$ cat src/rtl/core_pkg.sv
// Shared types for the FP issue controller: register bank selector,
// issue FSM states and the tag recorded for every op handed to the FPU.
package core_pkg;

  typedef enum logic {
    X_REG = 1'b0,
    F_REG = 1'b1
  } reg_bank_mux_t;

  typedef enum logic [1:0] {
    FPU_IDLE  = 2'd0,
    FPU_BUSY  = 2'd1,
    FPU_DRAIN = 2'd2
  } fpu_issue_state_t;

  typedef struct packed {
    logic          live;
    logic [4:0]    rd_addr;
    reg_bank_mux_t bank;
  } fpu_tag_t;

  localparam int TAG_W = $bits(fpu_tag_t);

  // True when a live in-flight destination matches an ID source; x0 never
  // carries a dependency, so it is excluded.
  function automatic logic tag_hits_src(fpu_tag_t tag, logic [4:0] rs_addr,
                                        reg_bank_mux_t rs_bank);
    return tag.live && (tag.rd_addr == rs_addr) && (tag.bank == rs_bank) &&
           !((rs_bank == X_REG) && (rs_addr == 5'd0));
  endfunction

endpackage

$ cat src/rtl/fpu_tag_fifo.sv
// In-order tag FIFO for ops issued to the FPU. Exposes the head, fill level
// and all entries ordered oldest-first so the top can compare every
// in-flight destination. Popped slots have their live bit cleared so stale
// storage never looks like an in-flight op.
module fpu_tag_fifo
  import core_pkg::*;
#(
  parameter int DEPTH = 2
) (
  input  logic                     clk,
  input  logic                     rst_n,
  input  logic                     push,
  input  logic [TAG_W-1:0]         push_data,
  input  logic                     pop,
  output logic [TAG_W-1:0]         head,
  output logic                     full,
  output logic                     empty,
  output logic [$clog2(DEPTH):0]   count,
  output logic [DEPTH*TAG_W-1:0]   entries,
  output logic [DEPTH-1:0]         occupied
);

  localparam int AW = $clog2(DEPTH);
  localparam logic [AW:0]   CNT_ONE  = (AW+1)'(1);
  localparam logic [AW:0]   CNT_FULL = (AW+1)'(DEPTH);
  localparam logic [AW-1:0] PTR_ONE  = AW'(1);

  fpu_tag_t      mem [DEPTH];
  logic [AW-1:0] rd_ptr;
  logic [AW-1:0] wr_ptr;
  logic          do_push;
  logic          do_pop;

  assign full    = (count == CNT_FULL);
  assign empty   = (count == '0);
  assign do_push = push & !full;
  assign do_pop  = pop & !empty;
  assign head    = mem[rd_ptr];

  // Storage, pointers and fill level; a pop retires the head slot
  always_ff @(posedge clk or negedge rst_n) begin
    if (!rst_n) begin
      rd_ptr <= '0;
      wr_ptr <= '0;
      count  <= '0;
      for (int i = 0; i < DEPTH; i++) mem[i] <= '0;
    end else begin
      if (do_pop) begin
        mem[rd_ptr].live <= 1'b0;
        rd_ptr           <= rd_ptr + PTR_ONE;
      end
      if (do_push) begin
        mem[wr_ptr] <= fpu_tag_t'(push_data);
        wr_ptr      <= wr_ptr + PTR_ONE;
      end
      if (do_push && !do_pop)      count <= count + CNT_ONE;
      else if (do_pop && !do_push) count <= count - CNT_ONE;
    end
  end

  // Present entries oldest-first with an occupancy mask
  always_comb begin
    entries  = '0;
    occupied = '0;
    for (int i = 0; i < DEPTH; i++) begin
      entries[i*TAG_W +: TAG_W] = mem[rd_ptr + AW'(i)];
      occupied[i]               = ((AW+1)'(i) < count);
    end
  end

endmodule

$ cat src/rtl/fpu_issue_ctrl.sv
// FP issue controller: runs the req/gnt/rvalid handshake between ID and the
// shared FPU, tracks in-flight destinations in a tag FIFO, raises RAW stalls
// on live in-flight destinations and steers FPU results to writeback.
// Optional build macro FPU_ISSUE_PERF_EN adds three 32-bit wrapping
// performance counters (grant stalls, busy cycles, killed pops).
module fpu_issue_ctrl
  import core_pkg::*;
#(
  parameter int MAX_OUTSTANDING = 2
) (
  input  logic        clk_i,
  input  logic        rst_n_i,
  input  logic        fpu_op_valid_id_i,
  input  logic        flush_id_i,
  input  logic        fpu_op_ex_i,
  input  logic [4:0]  rd_addr_id_i,
  input  logic        rd_dst_bank_id_i,
  input  logic [4:0]  rs1_addr_id_i,
  input  logic [4:0]  rs2_addr_id_i,
  input  logic [4:0]  rs3_addr_id_i,
  input  logic        rs1_src_bank_id_i,
  input  logic        rs2_src_bank_id_i,
  input  logic        rs3_src_bank_id_i,
  output logic        fpu_req_id_o,
  output logic        fpu_gnt_id_o,
  output logic        fpu_busy_ex_o,
  output logic        fpu_raw_stall_o,
  output logic        apu_req_o,
  input  logic        apu_gnt_i,
  input  logic        apu_rvalid_i,
  output logic        fpu_wb_valid_o,
  output logic [4:0]  fpu_wb_rd_addr_o,
  output logic        fpu_wb_bank_o,
  output logic        fpu_proto_err_o
`ifdef FPU_ISSUE_PERF_EN
  ,
  output logic [31:0] perf_gnt_stall_o,
  output logic [31:0] perf_busy_o,
  output logic [31:0] perf_killed_o
`endif
);

  localparam int AW = $clog2(MAX_OUTSTANDING);
  localparam logic [AW:0] CNT_ONE = (AW+1)'(1);
  localparam logic [AW:0] CNT_TWO = (AW+1)'(2);

  fpu_issue_state_t state;
  fpu_issue_state_t state_next;
  fpu_tag_t         push_tag;
  fpu_tag_t         head_tag;
  fpu_tag_t         entry [MAX_OUTSTANDING];
  logic [TAG_W-1:0] head_flat;
  logic [MAX_OUTSTANDING*TAG_W-1:0] entries_flat;
  logic [MAX_OUTSTANDING-1:0]       occupied;
  logic [AW:0]      count;
  logic [AW:0]      count_next;
  logic             full;
  logic             empty;
  logic             push;
  logic             pop;
  logic             head_live;
  logic             any_live;
  logic             raw_stall;
  logic             next_head_live;
  logic             proto_err;

  assign push_tag = '{live:    !flush_id_i,
                      rd_addr: rd_addr_id_i,
                      bank:    reg_bank_mux_t'(rd_dst_bank_id_i)};

  assign fpu_req_id_o     = fpu_op_valid_id_i;
  assign apu_req_o        = fpu_op_valid_id_i & !full & !raw_stall;
  assign fpu_gnt_id_o     = apu_req_o & apu_gnt_i;
  assign push             = fpu_gnt_id_o;
  assign pop              = apu_rvalid_i & !empty;
  assign head_tag         = fpu_tag_t'(head_flat);
  assign head_live        = !empty & head_tag.live;
  assign fpu_raw_stall_o  = raw_stall;
  assign fpu_wb_valid_o   = pop & head_tag.live;
  assign fpu_wb_rd_addr_o = fpu_wb_valid_o ? head_tag.rd_addr : 5'd0;
  assign fpu_wb_bank_o    = fpu_wb_valid_o & (head_tag.bank == F_REG);
  assign fpu_busy_ex_o    = fpu_op_ex_i & any_live &
                            !(apu_rvalid_i & head_live & (count == CNT_ONE));
  assign fpu_proto_err_o  = proto_err;

  fpu_tag_fifo #(
    .DEPTH (MAX_OUTSTANDING)
  ) u_tag_fifo (
    .clk       (clk_i),
    .rst_n     (rst_n_i),
    .push      (push),
    .push_data (push_tag),
    .pop       (pop),
    .head      (head_flat),
    .full      (full),
    .empty     (empty),
    .count     (count),
    .entries   (entries_flat),
    .occupied  (occupied)
  );

  for (genvar g = 0; g < MAX_OUTSTANDING; g++) begin : g_unpack
    assign entry[g] = fpu_tag_t'(entries_flat[g*TAG_W +: TAG_W]);
  end

  // RAW detection against live in-flight entries; the retiring head is exempt
  always_comb begin
    raw_stall = 1'b0;
    any_live  = 1'b0;
    for (int i = 0; i < MAX_OUTSTANDING; i++) begin
      if (occupied[i] && entry[i].live) begin
        any_live = 1'b1;
        if (!((i == 0) && pop) &&
            (tag_hits_src(entry[i], rs1_addr_id_i, reg_bank_mux_t'(rs1_src_bank_id_i)) ||
             tag_hits_src(entry[i], rs2_addr_id_i, reg_bank_mux_t'(rs2_src_bank_id_i)) ||
             tag_hits_src(entry[i], rs3_addr_id_i, reg_bank_mux_t'(rs3_src_bank_id_i))))
          raw_stall = 1'b1;
      end
    end
  end

  // Fill level and head liveness as they will be after this cycle's push/pop
  always_comb begin
    count_next     = count;
    next_head_live = head_tag.live;
    if (push && !pop)      count_next = count + CNT_ONE;
    else if (pop && !push) count_next = count - CNT_ONE;
    if (pop)        next_head_live = (count >= CNT_TWO) ? entry[1].live : push_tag.live;
    else if (empty) next_head_live = push_tag.live;
  end

  // Issue FSM state register
  always_ff @(posedge clk_i or negedge rst_n_i) begin
    if (!rst_n_i) state <= FPU_IDLE;
    else          state <= state_next;
  end

  // Issue FSM next state, following the FIFO contents after push/pop
  always_comb begin
    state_next = state;
    case (state)
      FPU_IDLE: begin
        if (push) state_next = push_tag.live ? FPU_BUSY : FPU_DRAIN;
      end
      FPU_BUSY, FPU_DRAIN: begin
        if (count_next == '0) state_next = FPU_IDLE;
        else if (pop)         state_next = next_head_live ? FPU_BUSY : FPU_DRAIN;
      end
      default: state_next = FPU_IDLE;
    endcase
  end

  // Sticky flag for a result arriving with nothing outstanding
  always_ff @(posedge clk_i or negedge rst_n_i) begin
    if (!rst_n_i)                   proto_err <= 1'b0;
    else if (apu_rvalid_i && empty) proto_err <= 1'b1;
  end

`ifdef FPU_ISSUE_PERF_EN
  // Wrapping event counters for grant stalls, EX busy cycles and killed pops
  always_ff @(posedge clk_i or negedge rst_n_i) begin
    if (!rst_n_i) begin
      perf_gnt_stall_o <= 32'd0;
      perf_busy_o      <= 32'd0;
      perf_killed_o    <= 32'd0;
    end else begin
      if (fpu_req_id_o && !fpu_gnt_id_o) perf_gnt_stall_o <= perf_gnt_stall_o + 32'd1;
      if (fpu_busy_ex_o)                 perf_busy_o      <= perf_busy_o + 32'd1;
      if (pop && !head_tag.live)         perf_killed_o    <= perf_killed_o + 32'd1;
    end
  end
`endif

endmodule
$ cat config.mk
export PLATFORM = asap7
export DESIGN_NAME = fpu_issue_ctrl
export DESIGN_NICKNAME = d
export VERILOG_FILES = /design/src/rtl/core_pkg.sv /design/src/rtl/fpu_tag_fifo.sv /design/src/rtl/fpu_issue_ctrl.sv
export SDC_FILE = /design/constraint.sdc
export NUM_CORES = 1
export LEC_CHECK = 0
export ABC_CLOCK_PERIOD_IN_PS = 580
export BUFFER_PORTS_ARGS = -buffer_cell BUFx4_ASAP7_75t_R
export CORE_MARGIN = 1.2
export CORE_UTILIZATION = 40
export CORNER = TC
export DETAILED_ROUTE_END_ITERATION = 10
export GPL_ROUTABILITY_DRIVEN = 0
export MAX_ROUTING_LAYER = M5
export PLACE_DENSITY_LB_ADDON = 0.08
export SLEW_MARGIN = 20
export SYNTH_ARGS = -nofsm -noshare
export SYNTH_HDL_FRONTEND = slang
export SYNTH_SLANG_ARGS = --single-unit
$ cat constraint.sdc
# times in ps, capacitances in fF
create_clock -name clk_i -period 580 [get_ports clk_i]
set_clock_uncertainty 10 [all_clocks]
set_input_delay 116 -clock clk_i [delete_from_list [all_inputs] [get_ports clk_i]]
set_output_delay 116 -clock clk_i [all_outputs]
set_load 1 [all_outputs]
==> results of run 1 <==
-- how the worst max path moves through the flow --
stage | startpoint | to | slack, ps | cells past startpoint
finish | u_tag_fifo.rd_ptr | apu_req_o | 30 | 9
global route | u_tag_fifo.rd_ptr | apu_req_o | 15 | 9
CTS | u_tag_fifo.rd_ptr | apu_req_o | 30 | 9
detailed placement | u_tag_fifo.rd_ptr | apu_req_o | 54 | 8
global placement | u_tag_fifo.rd_ptr | apu_req_o | 56 | 8
floorplan | rs1_src_bank_id_i | fpu_gnt_id_o | 95 | 9
-- state kept, by name, indices dropped and copies added (netlist names) --
signal / flops
u_tag_fifo.wr_ptr: 1
u_tag_fifo.count: 2
u_tag_fifo.rd_ptr: 1
u_tag_fifo.mem: 14
fpu_proto_err_o: 1
-- synthesized netlist by cell type (2+ instances only) --
library cell and number:
OR4x1 5, AND4x1 17, OAI21x1 5, XNOR2x2 5, BUFx2 5, AND2x2 15
DFFASRHQNx1 19, AOI21x1 11, BUFx6f 3, OR3x1 7, NOR2x1 8, INVx1 18
OA21x2 6, XOR2x2 35, OA211x2 2, AO21x1 16, AND3x1 3, NAND2x1 4
-- logic make-up (layout without fill, tap and decap cells) --
logic type	Yosys count	after routing	share of synthesized area [%]
and+or+nand+nor	62	62	22.3
xor gates and xnor gates	40	40	24.4
DFF	19	19	27.4
buffers and inverters	29	70	7.61
AOI/OAI and AO/OA	44	44	18.1
other	1	19	0.167
-- final cells by class --
cell class / instances / area [sq um] / share of cell area (%)
tie: 19 / 0.831 / 2.55
tap: 58 / 1.69 / 5.19
multi-input combinational: 146 / 17.0 / 52.1
timing repair buffer: 47 / 4.74 / 14.5
inverter: 19 / 0.846 / 2.59
sequential: 19 / 7.20 / 22.1
clock buffer: 4 / 0.292 / 0.894
-- power breakdown --
group | switching, uW | internal [uW]
clock network | 11.9 | 7.05
logic | 96.0 | 144
registers | 23.9 | 64.0
total | 132 | 215
-- through the flow --
stage,hold WS [ps],power [uW],area (sq um)
6_report,45.4,347,32.6
3_3_place_gp,46.9,327,32.1
3_5_place_dp,46.4,327,32.1
5_1_grt,46.2,362,32.6
4_1_cts,45.0,349,32.6
2_1_floorplan,43.6,301,27.0
-- per-layer routing --
metal | GRT usage, % | part of all wire [%]
M7 | - | 0
M6 | - | 0
M5 | 1.78 | 3.6
M4 | 1.06 | 5.6
M3 | 11.8 | 44
M2 | 15.9 | 47
==> impl_results.md, run 1 <==
* Cell Count Post-Placement at 306
* Maximum buffer depth of the clock tree at 2
* Max Transition Viols Final at 0
* Sum of overflow across all layers after global routing at 0
* Number of stages on the worst hold path at 1
* Capture endpoint of the worst hold path: fpu_proto_err_o
* Type of destination of the critical path: primary output
* Number of instances in the synthesized netlist at 195
* Number of DRC violations after detailed routing at 0
* CTS root buf: BUFx2
* Critical Path AT at 424 ps
* Buffer and inverter count on the worst path at 2
* Number of gates given a new drive strength after cts at 0
* Worst hold-check path type: reg2reg
* Layout cell share with drive strength beyond 1 at 46.5%
* Initial Utilization at 41.7%
* Setup Fix Bufs, Post-CTS at 2
* Total routed wirelength at 556 microns
* Final critical path time including I/O delays and setup at 550 ps
* Largest incremental delay on the critical path at 75 ps
* Vias in the first global route at 1803
* Worst-case setup slack after placement at 54.3 ps
* Most area-hungry cell type in the Yosys netlist: DFFASRHQNx1
* List of cells traversed by the critical path: BUFx3, AND2x2, AO21x1, XOR2x2, AND4x1, AND4x1, OA31x2, NOR3x1, BUFx4
* Total routing usage reported by global routing at 8.18%
* Count of different cell masters after synthesis at 29
* Total M4 wirelength after detailed routing at 31 microns
* H-tree Lvls at 1
* M2 layer wirelength in the final routing at 259 microns
* First-pass GRT wire length at 901 microns
* Commonest cells after routing, fill and taps aside: 43 x BUFx4, 35 x XOR2x2, 19 x DFFASRHQNx1, 19 x TIEHIx1, 18 x INVx1
* Final core utilization at 51.7%
* Part of the Yosys area used for sequential elements at 27.4%
* Horizontal extent of the die at 10.5 microns
* Total M3 wirelength after detailed routing at 244 microns
* Top fanout value on the critical path at 8
* Relative slew slack at 64.6%
* Area added between synthesis and finish at 24.2%
* Total Negative Setup Slacks at 0 ps
* Clock transition at path regs at 33 ps
* ANT nets after route at 0
* Half-perimeter wire length after detailed placement at 464 microns
* Hold buffer count at cts at 0
* Post-synthesis instance area at 26.2 sq um
* Maximum clock frequency at 1820 MHz
* Num Clock Sinks at 19
* Fin. Hold Viols at 0
* Top FF cell, synth: DFFASRHQNx1
* Worst reg2reg setup slack at 118 ps
* Static leakage at 0.0244 uW
* Crit share post-route at 94.9%
* Number of placement rows at 29
* Chip height at 10.5 microns
* Crit Path Category: reg2out
* Per-cell via count in the routed design at 6.04
* Pre-Repair DR Iteration Count at 3
* Total power per unit cell area at 10600 mW/mm^2
* Number of clock buffers inserted by TritonCTS at 3
* Antenna cell count at 0
* Source of the worst hold timing path: fpu_proto_err_o
* Worst-case setup margin in the final layout at 29.8 ps
* Drt wl/cell at 1.78 microns
* Startpoint kind of the worst setup timing path: flip-flop
* Maximum vdd ir drop at 1.94 mV
* Critical R2R Launch: u_tag_fifo.rd_ptr
* Cell with the largest stage delay on the worst path: DFFASRHQNx1
* Skew-Pair Late Insertion Delay at 46 ps
* Fill cells at 366
* Worst slew pin tran at 113 ps
* Kind of cell adding the most delay to the critical path: simple AND/OR/NAND/NOR gates
* Vias at 1885
* Area share of the leading cell type in the synthesized netlist at 27.4%
* Pin count of the biggest net entering global routing at 20
* Area contributors post-synth: DFFASRHQNx1 27%, XOR2x2 21%, AND4x1 6.6%
* Input/output buffers at 43
* Nets@finish at 286
* # Max-Cap Violations at 0
* Count of endpoints failing setup in the final report at 0
* Average size of a mapped cell at 0.135 sq um
* Result of the run: complete, no violations
* Register-to-Register Path Depth at 11
* DRT iter0 DRCs at 30
* Number of warning messages in the yosys log at 1
* Most frequent standard cell in the layout excluding fill and tap cells: BUFx4
* Endpoint required time on the critical path at 454 ps
* Share of async-settable or async-resettable flops after synthesis at 100%
* Post-route insts no fill at 312
* TritonCTS clock tree: built
* Worst flop-to-flop path endpoint: u_tag_fifo.mem[2]
* Number of top-level pins at 44
* Unrepaired setup endpoints after global routing: false
* Core box area at 63.0 sq um
* Cell seen most often among critical-path stages: AND4x1
* Full die area at 110 sq um
* Post-synthesis sequential element count at 19
No activity file was read; power rests on OpenSTA's default activity.
==> run 2: changes to the inputs <==
BUFFER_PORTS_ARGS = -buffer_cell BUFx2_ASAP7_75t_R   (was -buffer_cell BUFx4_ASAP7_75t_R)
==> impl_results.md, run 2 (same netlist as run 1, synthesis figures left out) <==
* Result of the run: complete, no violations
* Total power per unit cell area at 10900 mW/mm^2
* Final core utilization at 50.0%
* Worst hold-check path type: reg2reg
* Most frequent standard cell in the layout excluding fill and tap cells: BUFx2
* Portion of total power attributed to combinational logic at 68.9%
* Number of placement rows at 29
* Maximum buffer depth of the clock tree at 2
* Crit share post-route at 93.5%
* Capture endpoint of the worst hold path: fpu_proto_err_o
* Worst Hold Margin at 45.2 ps
* Clock transition at path regs at 31 ps
* Source of the worst hold timing path: fpu_proto_err_o
* Fin. Hold Viols at 0
* Post-route insts no fill at 313
* CTS root buf: BUFx2
* Initial Utilization at 41.7%
* Worst slew pin tran at 114 ps
* Leading registers by flop count: u_tag_fifo.mem: 14 flops, u_tag_fifo.count: 2 flops
* Max reg flops at 14
* Total routing usage reported by global routing at 7.62%
* Type of destination of the critical path: primary output
* Int Pwr at 211 uW
* Worst flop-to-flop path endpoint: u_tag_fifo.mem[1]
* H-tree Lvls at 1
* Count of endpoints failing setup in the final report at 0
* Pre-Repair DR Iteration Count at 2
* Per-cell via count in the routed design at 5.93
* Register-to-Register Path Depth at 11
* Net switching component of the power at 131 uW
* Input/output buffers at 43
* Chip height at 10.5 microns
* Number of stages on the worst hold path at 1
* Pin count of the biggest net entering global routing at 20
* Startpoint kind of the worst setup timing path: flip-flop
* Critical R2R Launch: u_tag_fifo.rd_ptr
* Switching share of total power at 38.3%
* Static leakage at 0.0220 uW
* Number of gates given a new drive strength after cts at 0
* Final critical path time including I/O delays and setup at 542 ps
* Endpoint required time on the critical path at 454 ps
* Horizontal extent of the die at 10.5 microns
* Part of the power in the clock network at 5.3%
* DRT iter0 DRCs at 35
* Layout cell share with drive strength beyond 1 at 46.7%
* Full die area at 110 sq um
* Maximum clock frequency at 1840 MHz
* Vias at 1857
* Num Clock Sinks at 19
* Vias in the first global route at 1717
* Worst reg2reg setup slack at 121 ps
* Cell Count Post-Placement at 306
* Nets@finish at 287
* Number of DRC violations after detailed routing at 0
* Antenna cell count at 0
* Total M4 wirelength after detailed routing at 34 microns
* Drt wl/cell at 1.69 microns
* Half-perimeter wire length after detailed placement at 447 microns
* # Max-Cap Violations at 0
* Number of top-level pins at 44
* Number of clock buffers inserted by TritonCTS at 3
* Skew-Pair Late Insertion Delay at 45 ps
* Top fanout value on the critical path at 8
* Total routed wirelength at 529 microns
* Top register by number of flip-flops: u_tag_fifo.mem
* ANT nets after route at 0
* Hold buffer count at cts at 0
* Maximum vdd ir drop at 1.89 mV
* Total Negative Setup Slacks at 0 ps
* Unrepaired setup endpoints after global routing: false
* Critical Path AT at 416 ps
* Max Transition Viols Final at 0
* Crit Path Category: reg2out
* Area added between synthesis and finish at 20.0%
* TritonCTS clock tree: built
* M2 layer wirelength in the final routing at 244 microns
* First-pass GRT wire length at 839 microns
* Sequential Power Share at 25.8%
* Sum of overflow across all layers after global routing at 0
* Relative slew slack at 64.4%
* Core box area at 63.0 sq um
* Total M3 wirelength after detailed routing at 236 microns
* Commonest cells after routing, fill and taps aside: 47 x BUFx2, 35 x XOR2x2, 19 x DFFASRHQNx1, 19 x TIEHIx1, 18 x INVx1
run 2: changes by cell type in the layout (fill, tap and decap cells not counted):
cell / previous run / this run
BUFx2: 4 / 47
BUFx6f: 0 / 1
BUFx4: 43 / 0
run 2: metal layers:
layer	GRT usage [%]	share of wire (%)
M2	15.4	46
M4	1.10	6.4
M5	1.55	2.5
M6	-	0
M7	-	0
M3	10.5	45
run 2: stage by stage:
| step | cell area, sq um | power [uW] | setup WS (ps) |
|---|---|---|---|
| 6_report | 31.5 | 343 | 37.9 |
| 4_1_cts | 31.2 | 338 | 18.3 |
| 3_3_place_gp | 30.9 | 322 | 72.5 |
| 3_5_place_dp | 30.9 | 320 | 74.2 |
| 5_1_grt | 31.5 | 356 | 22.3 |
| 2_1_floorplan | 27.0 | 301 | 95.2 |
run 2: layout make-up:
class,count,area [sq um]
tie cells,19,0.831
inverters,19,0.846
well taps,58,1.69
multi-input cells,146,17.0
repair buffers,48,3.63
clock buffers,4,0.292
flip-flops and latches,19,7.20
fillers,345,31.5
run 2: worst max path at each step:
| stage | depth (start not counted) | slack, ps | startpoint | end |
|---|---|---|---|---|
| after floorplan | 9 | 95 | rs1_src_bank_id_i | fpu_gnt_id_o |
| after global placement | 8 | 73 | u_tag_fifo.rd_ptr | apu_req_o |
| after detailed placement | 8 | 74 | u_tag_fifo.rd_ptr | apu_req_o |
| after CTS | 8 | 18 | u_tag_fifo.rd_ptr | apu_req_o |
| after global routing | 9 | 22 | u_tag_fifo.rd_ptr | apu_req_o |
| final | 9 | 38 | u_tag_fifo.rd_ptr | apu_req_o |
run 2: repair_timing:
| item | 4_1_cts | 5_1_grt |
|---|---|---|
| setup endpoints to repair | 0 | 1 |
| setup buffers | 0 | 3 |
| endpoints found under the hold margin | 0 | 0 |
run 2: power by group through the flow:
stage	clock network [uW]	registers [uW]	logic [uW]
finish	18.3	88.2	236
global route	19.6	90.2	246
CTS	18.8	90.4	229
detailed placement	0	91.8	229
global placement	0	92.0	230
floorplan	0	78.7	223
run 2: critical path: stages (launching register included):
cell and delay, ps:
DFFASRHQNx1 80, BUFx6f 30, AND2x2 21, AO21x1 36, XOR2x2 41, AND4x1 31, AND4x1 31, OA211x2 34
NOR3x1 34, BUFx2 32
==> run 3: changes to the inputs <==
ABC_AREA = 1   (was unset)
==> impl_results.md, run 3 <==
* Most frequent standard cell in the layout excluding fill and tap cells: OAI21x1
* Placed cell area at 50.7 sq um
* Horizontal extent of the die at 13.3 microns
* Fin. Hold Viols at 0
* Pin count of the biggest net entering global routing at 44
* Max reg flops at 14
* Relative slew slack at 68.0%
* Fill cells at 693
* Pre-Repair DR Iteration Count at 3
* Antenna cell count at 0
* CTS root buf: BUFx4
* Net switching component of the power at 328 uW
* Layout cell share with drive strength beyond 1 at 21.4%
* Number of clock buffers inserted by TritonCTS at 3
* Area contributors post-synth: OAI21x1 19%, DFFASRHQNx1 15%, NOR2x1 14%
* Clock transition at path regs at 26 ps
* Crit Path Category: reg2out
* Post-synthesis sequential element count at 19
* GR Util M3 at 13.3%
* Hold buffer count at cts at 0
* GR Layer Usage M4 at 1.16%
* Number of DRC violations after detailed routing at 0
* Type of destination of the critical path: primary output
* Most area-hungry cell type in the Yosys netlist: OAI21x1
* Count of different cell masters after synthesis at 28
* Total power per unit cell area at 10800 mW/mm^2
* Post-synthesis instance area at 47.3 sq um
* Half-perimeter wire length after detailed placement at 864 microns
* Final critical path time including I/O delays and setup at 563 ps
* Num Clock Sinks at 19
* M2 usage at 18.4%
* Worst hold-check path type: reg2reg
* Skew-Pair Late Insertion Delay at 55 ps
* Top fanout value on the critical path at 43
* Portion of total power attributed to combinational logic at 78.1%
* TritonCTS clock tree: built
* Part of the power in the clock network at 4.5%
* Input/output buffers at 43
* DRT iter0 DRCs at 54
* Leading registers by flop count: u_tag_fifo.mem: 14 flops, u_tag_fifo.count: 2 flops
* Total routing usage reported by global routing at 9.27%
* Cell Count Post-Placement at 545
* Part of the Yosys area used for sequential elements at 15.2%
* Top register by number of flip-flops: u_tag_fifo.mem
* Count of endpoints failing setup in the final report at 0
* Chip height at 13.3 microns
* # Max-Cap Violations at 0
* Maximum vdd ir drop at 4.17 mV
* First-pass GRT wire length at 1620 microns
* Max Transition Viols Final at 0
* Number of placement rows at 39
* Vias at 3452
* Per-cell via count in the routed design at 6.22
* Startpoint kind of the worst setup timing path: flip-flop
* Share of async-settable or async-resettable flops after synthesis at 100%
* Area share of the leading cell type in the synthesized netlist at 18.8%
* Number of instances in the synthesized netlist at 425
* Initial Utilization at 41.6%
* Full die area at 176 sq um
* Top FF cell, synth: DFFASRHQNx1
* Switching share of total power at 58.6%
* Static leakage at 0.0345 uW
* Unrepaired setup endpoints after global routing: false
* Most frequent cells after synthesis: 76 x NOR2x1, 76 x OAI21x1, 71 x NAND2x1
* Result of the run: complete, no violations
* Crit share post-route at 97.0%
* Total routed wirelength at 1020 microns
* Sum of overflow across all layers after global routing at 0
* H-tree Lvls at 1
* Vias in the first global route at 3197
* Final core utilization at 45.5%
* Core box area at 114 sq um
* Total Negative Setup Slacks at 0 ps
* Area added between synthesis and finish at 9.50%
* Maximum clock frequency at 1780 MHz
* Average size of a mapped cell at 0.111 sq um
* ANT nets after route at 0
* Number of top-level pins at 44
* Worst Hold Margin at 57.5 ps
* Maximum buffer depth of the clock tree at 2
* Sequential Power Share at 17.3%
* Endpoint required time on the critical path at 454 ps
* Commonest cells after routing, fill and taps aside: 76 x OAI21x1, 74 x NOR2x1, 71 x NAND2x1
* Critical Path AT at 437 ps
* Drt wl/cell at 1.84 microns
* Final non-filler cell area at 51.7 sq um
* Worst slew pin tran at 102 ps
* Int Pwr at 232 uW
* Number of warning messages in the yosys log at 1
* Post-route insts no fill at 555
* Highest-utilization routing layer at the global route stage: M2
* Nets@finish at 509
-- run 3: cell count changes after synthesis, moves of 10 or more --
| cell | delta |
|---|---|
| OAI21x1 | +71 |
| NOR2x1 | +68 |
| NAND2x1 | +67 |
| INVx1 | +44 |
| XOR2x2 | -32 |
| AND4x1 | -17 |
| AOI21x1 | +16 |
| NAND2x2 | +13 |
| NAND3x1 | +11 |
| AO21x1 | -10 |
-- run 3: through the flow --
stage                     setup WS (ps)  total power (uW)
after floorplan                     137               518
after global placement             51.1               528
after detailed placement           47.6               530
after CTS                          22.7               559
after global routing               4.84               587
final                              17.2               560
-- run 3: cell families (layout without fill, tap and decap cells) --
family | after synthesis | after routing | share of synthesized area, %
buffers and inverters | 87 | 121 | 12.9
AND/OR/NAND/NOR | 199 | 199 | 42.5
AO/OA/AOI/OAI | 115 | 115 | 27.9
flip-flops | 19 | 19 | 15.2
other | 1 | 19 | 0.0926
XOR/XNOR | 4 | 4 | 1.36
-- run 3: final cells by class --
cell class	instances	area [sq um]	share of cell area [%]
clock buffers	3	0.306	0.592
well taps	78	2.27	4.40
flip-flops and latches	19	7.20	13.9
multi-input cells	318	34.0	65.7
repair buffers	50	3.92	7.58
inverters	67	3.11	6.00
clock inverters	1	0.0875	0.169
tie cells	19	0.831	1.61
-- run 3: path summary, 6_finish.rpt --
path	from	endpoint	slack, ps	depth (start not counted)
setup / recovery	u_tag_fifo.rd_ptr	fpu_gnt_id_o	17	13
hold / removal	fpu_proto_err_o	fpu_proto_err_o	57	2
setup reg to reg	u_tag_fifo.rd_ptr	u_tag_fifo.mem[9]	85	16
hold reg to reg	fpu_proto_err_o	fpu_proto_err_o	57	2
max in group asynchronous	rst_n_i	u_tag_fifo.mem[11]	478	1
min in group asynchronous	rst_n_i	u_tag_fifo.wr_ptr	59	1
-- run 3: repair_timing --
action,4_1_cts,5_1_grt
setup buffers,2,4
resized for setup,0,2
setup endpoints to repair,1,1
pin swaps,0,1
-- run 3: power by group through the flow --
stage                     clock (uW)  combinational, uW  sequential [uW]
after floorplan                    0                432             86.8
after CTS                       25.9                437             96.8
after global placement             0                426              102
after global routing            27.2                461             98.8
final                           25.5                437             97.0
after detailed placement           0                428              102
-- run 3: critical path, cell delays in order, from the launching register on --
cell and delay (ps):
DFFASRHQNx1 67, BUFx6f 28, BUFx10 34, NAND2x1 43, AOI21x1 21, NOR2x1 15, NAND2x1 11, NOR2x1 14
NAND2x1 15, NAND2x1 14, OAI21x1 18, NAND2x2 22, NOR3x2 21, BUFx2 27
-- run 3: per-layer routing --
metal,share of wire [%],vias to the layer above,wire [microns]
M7,0,-,0
M6,0,0,0
M5,2.7,0,28
M4,4.3,26,44
M3,46,126,466
M2,47,1892,481
M1,-,1408,-
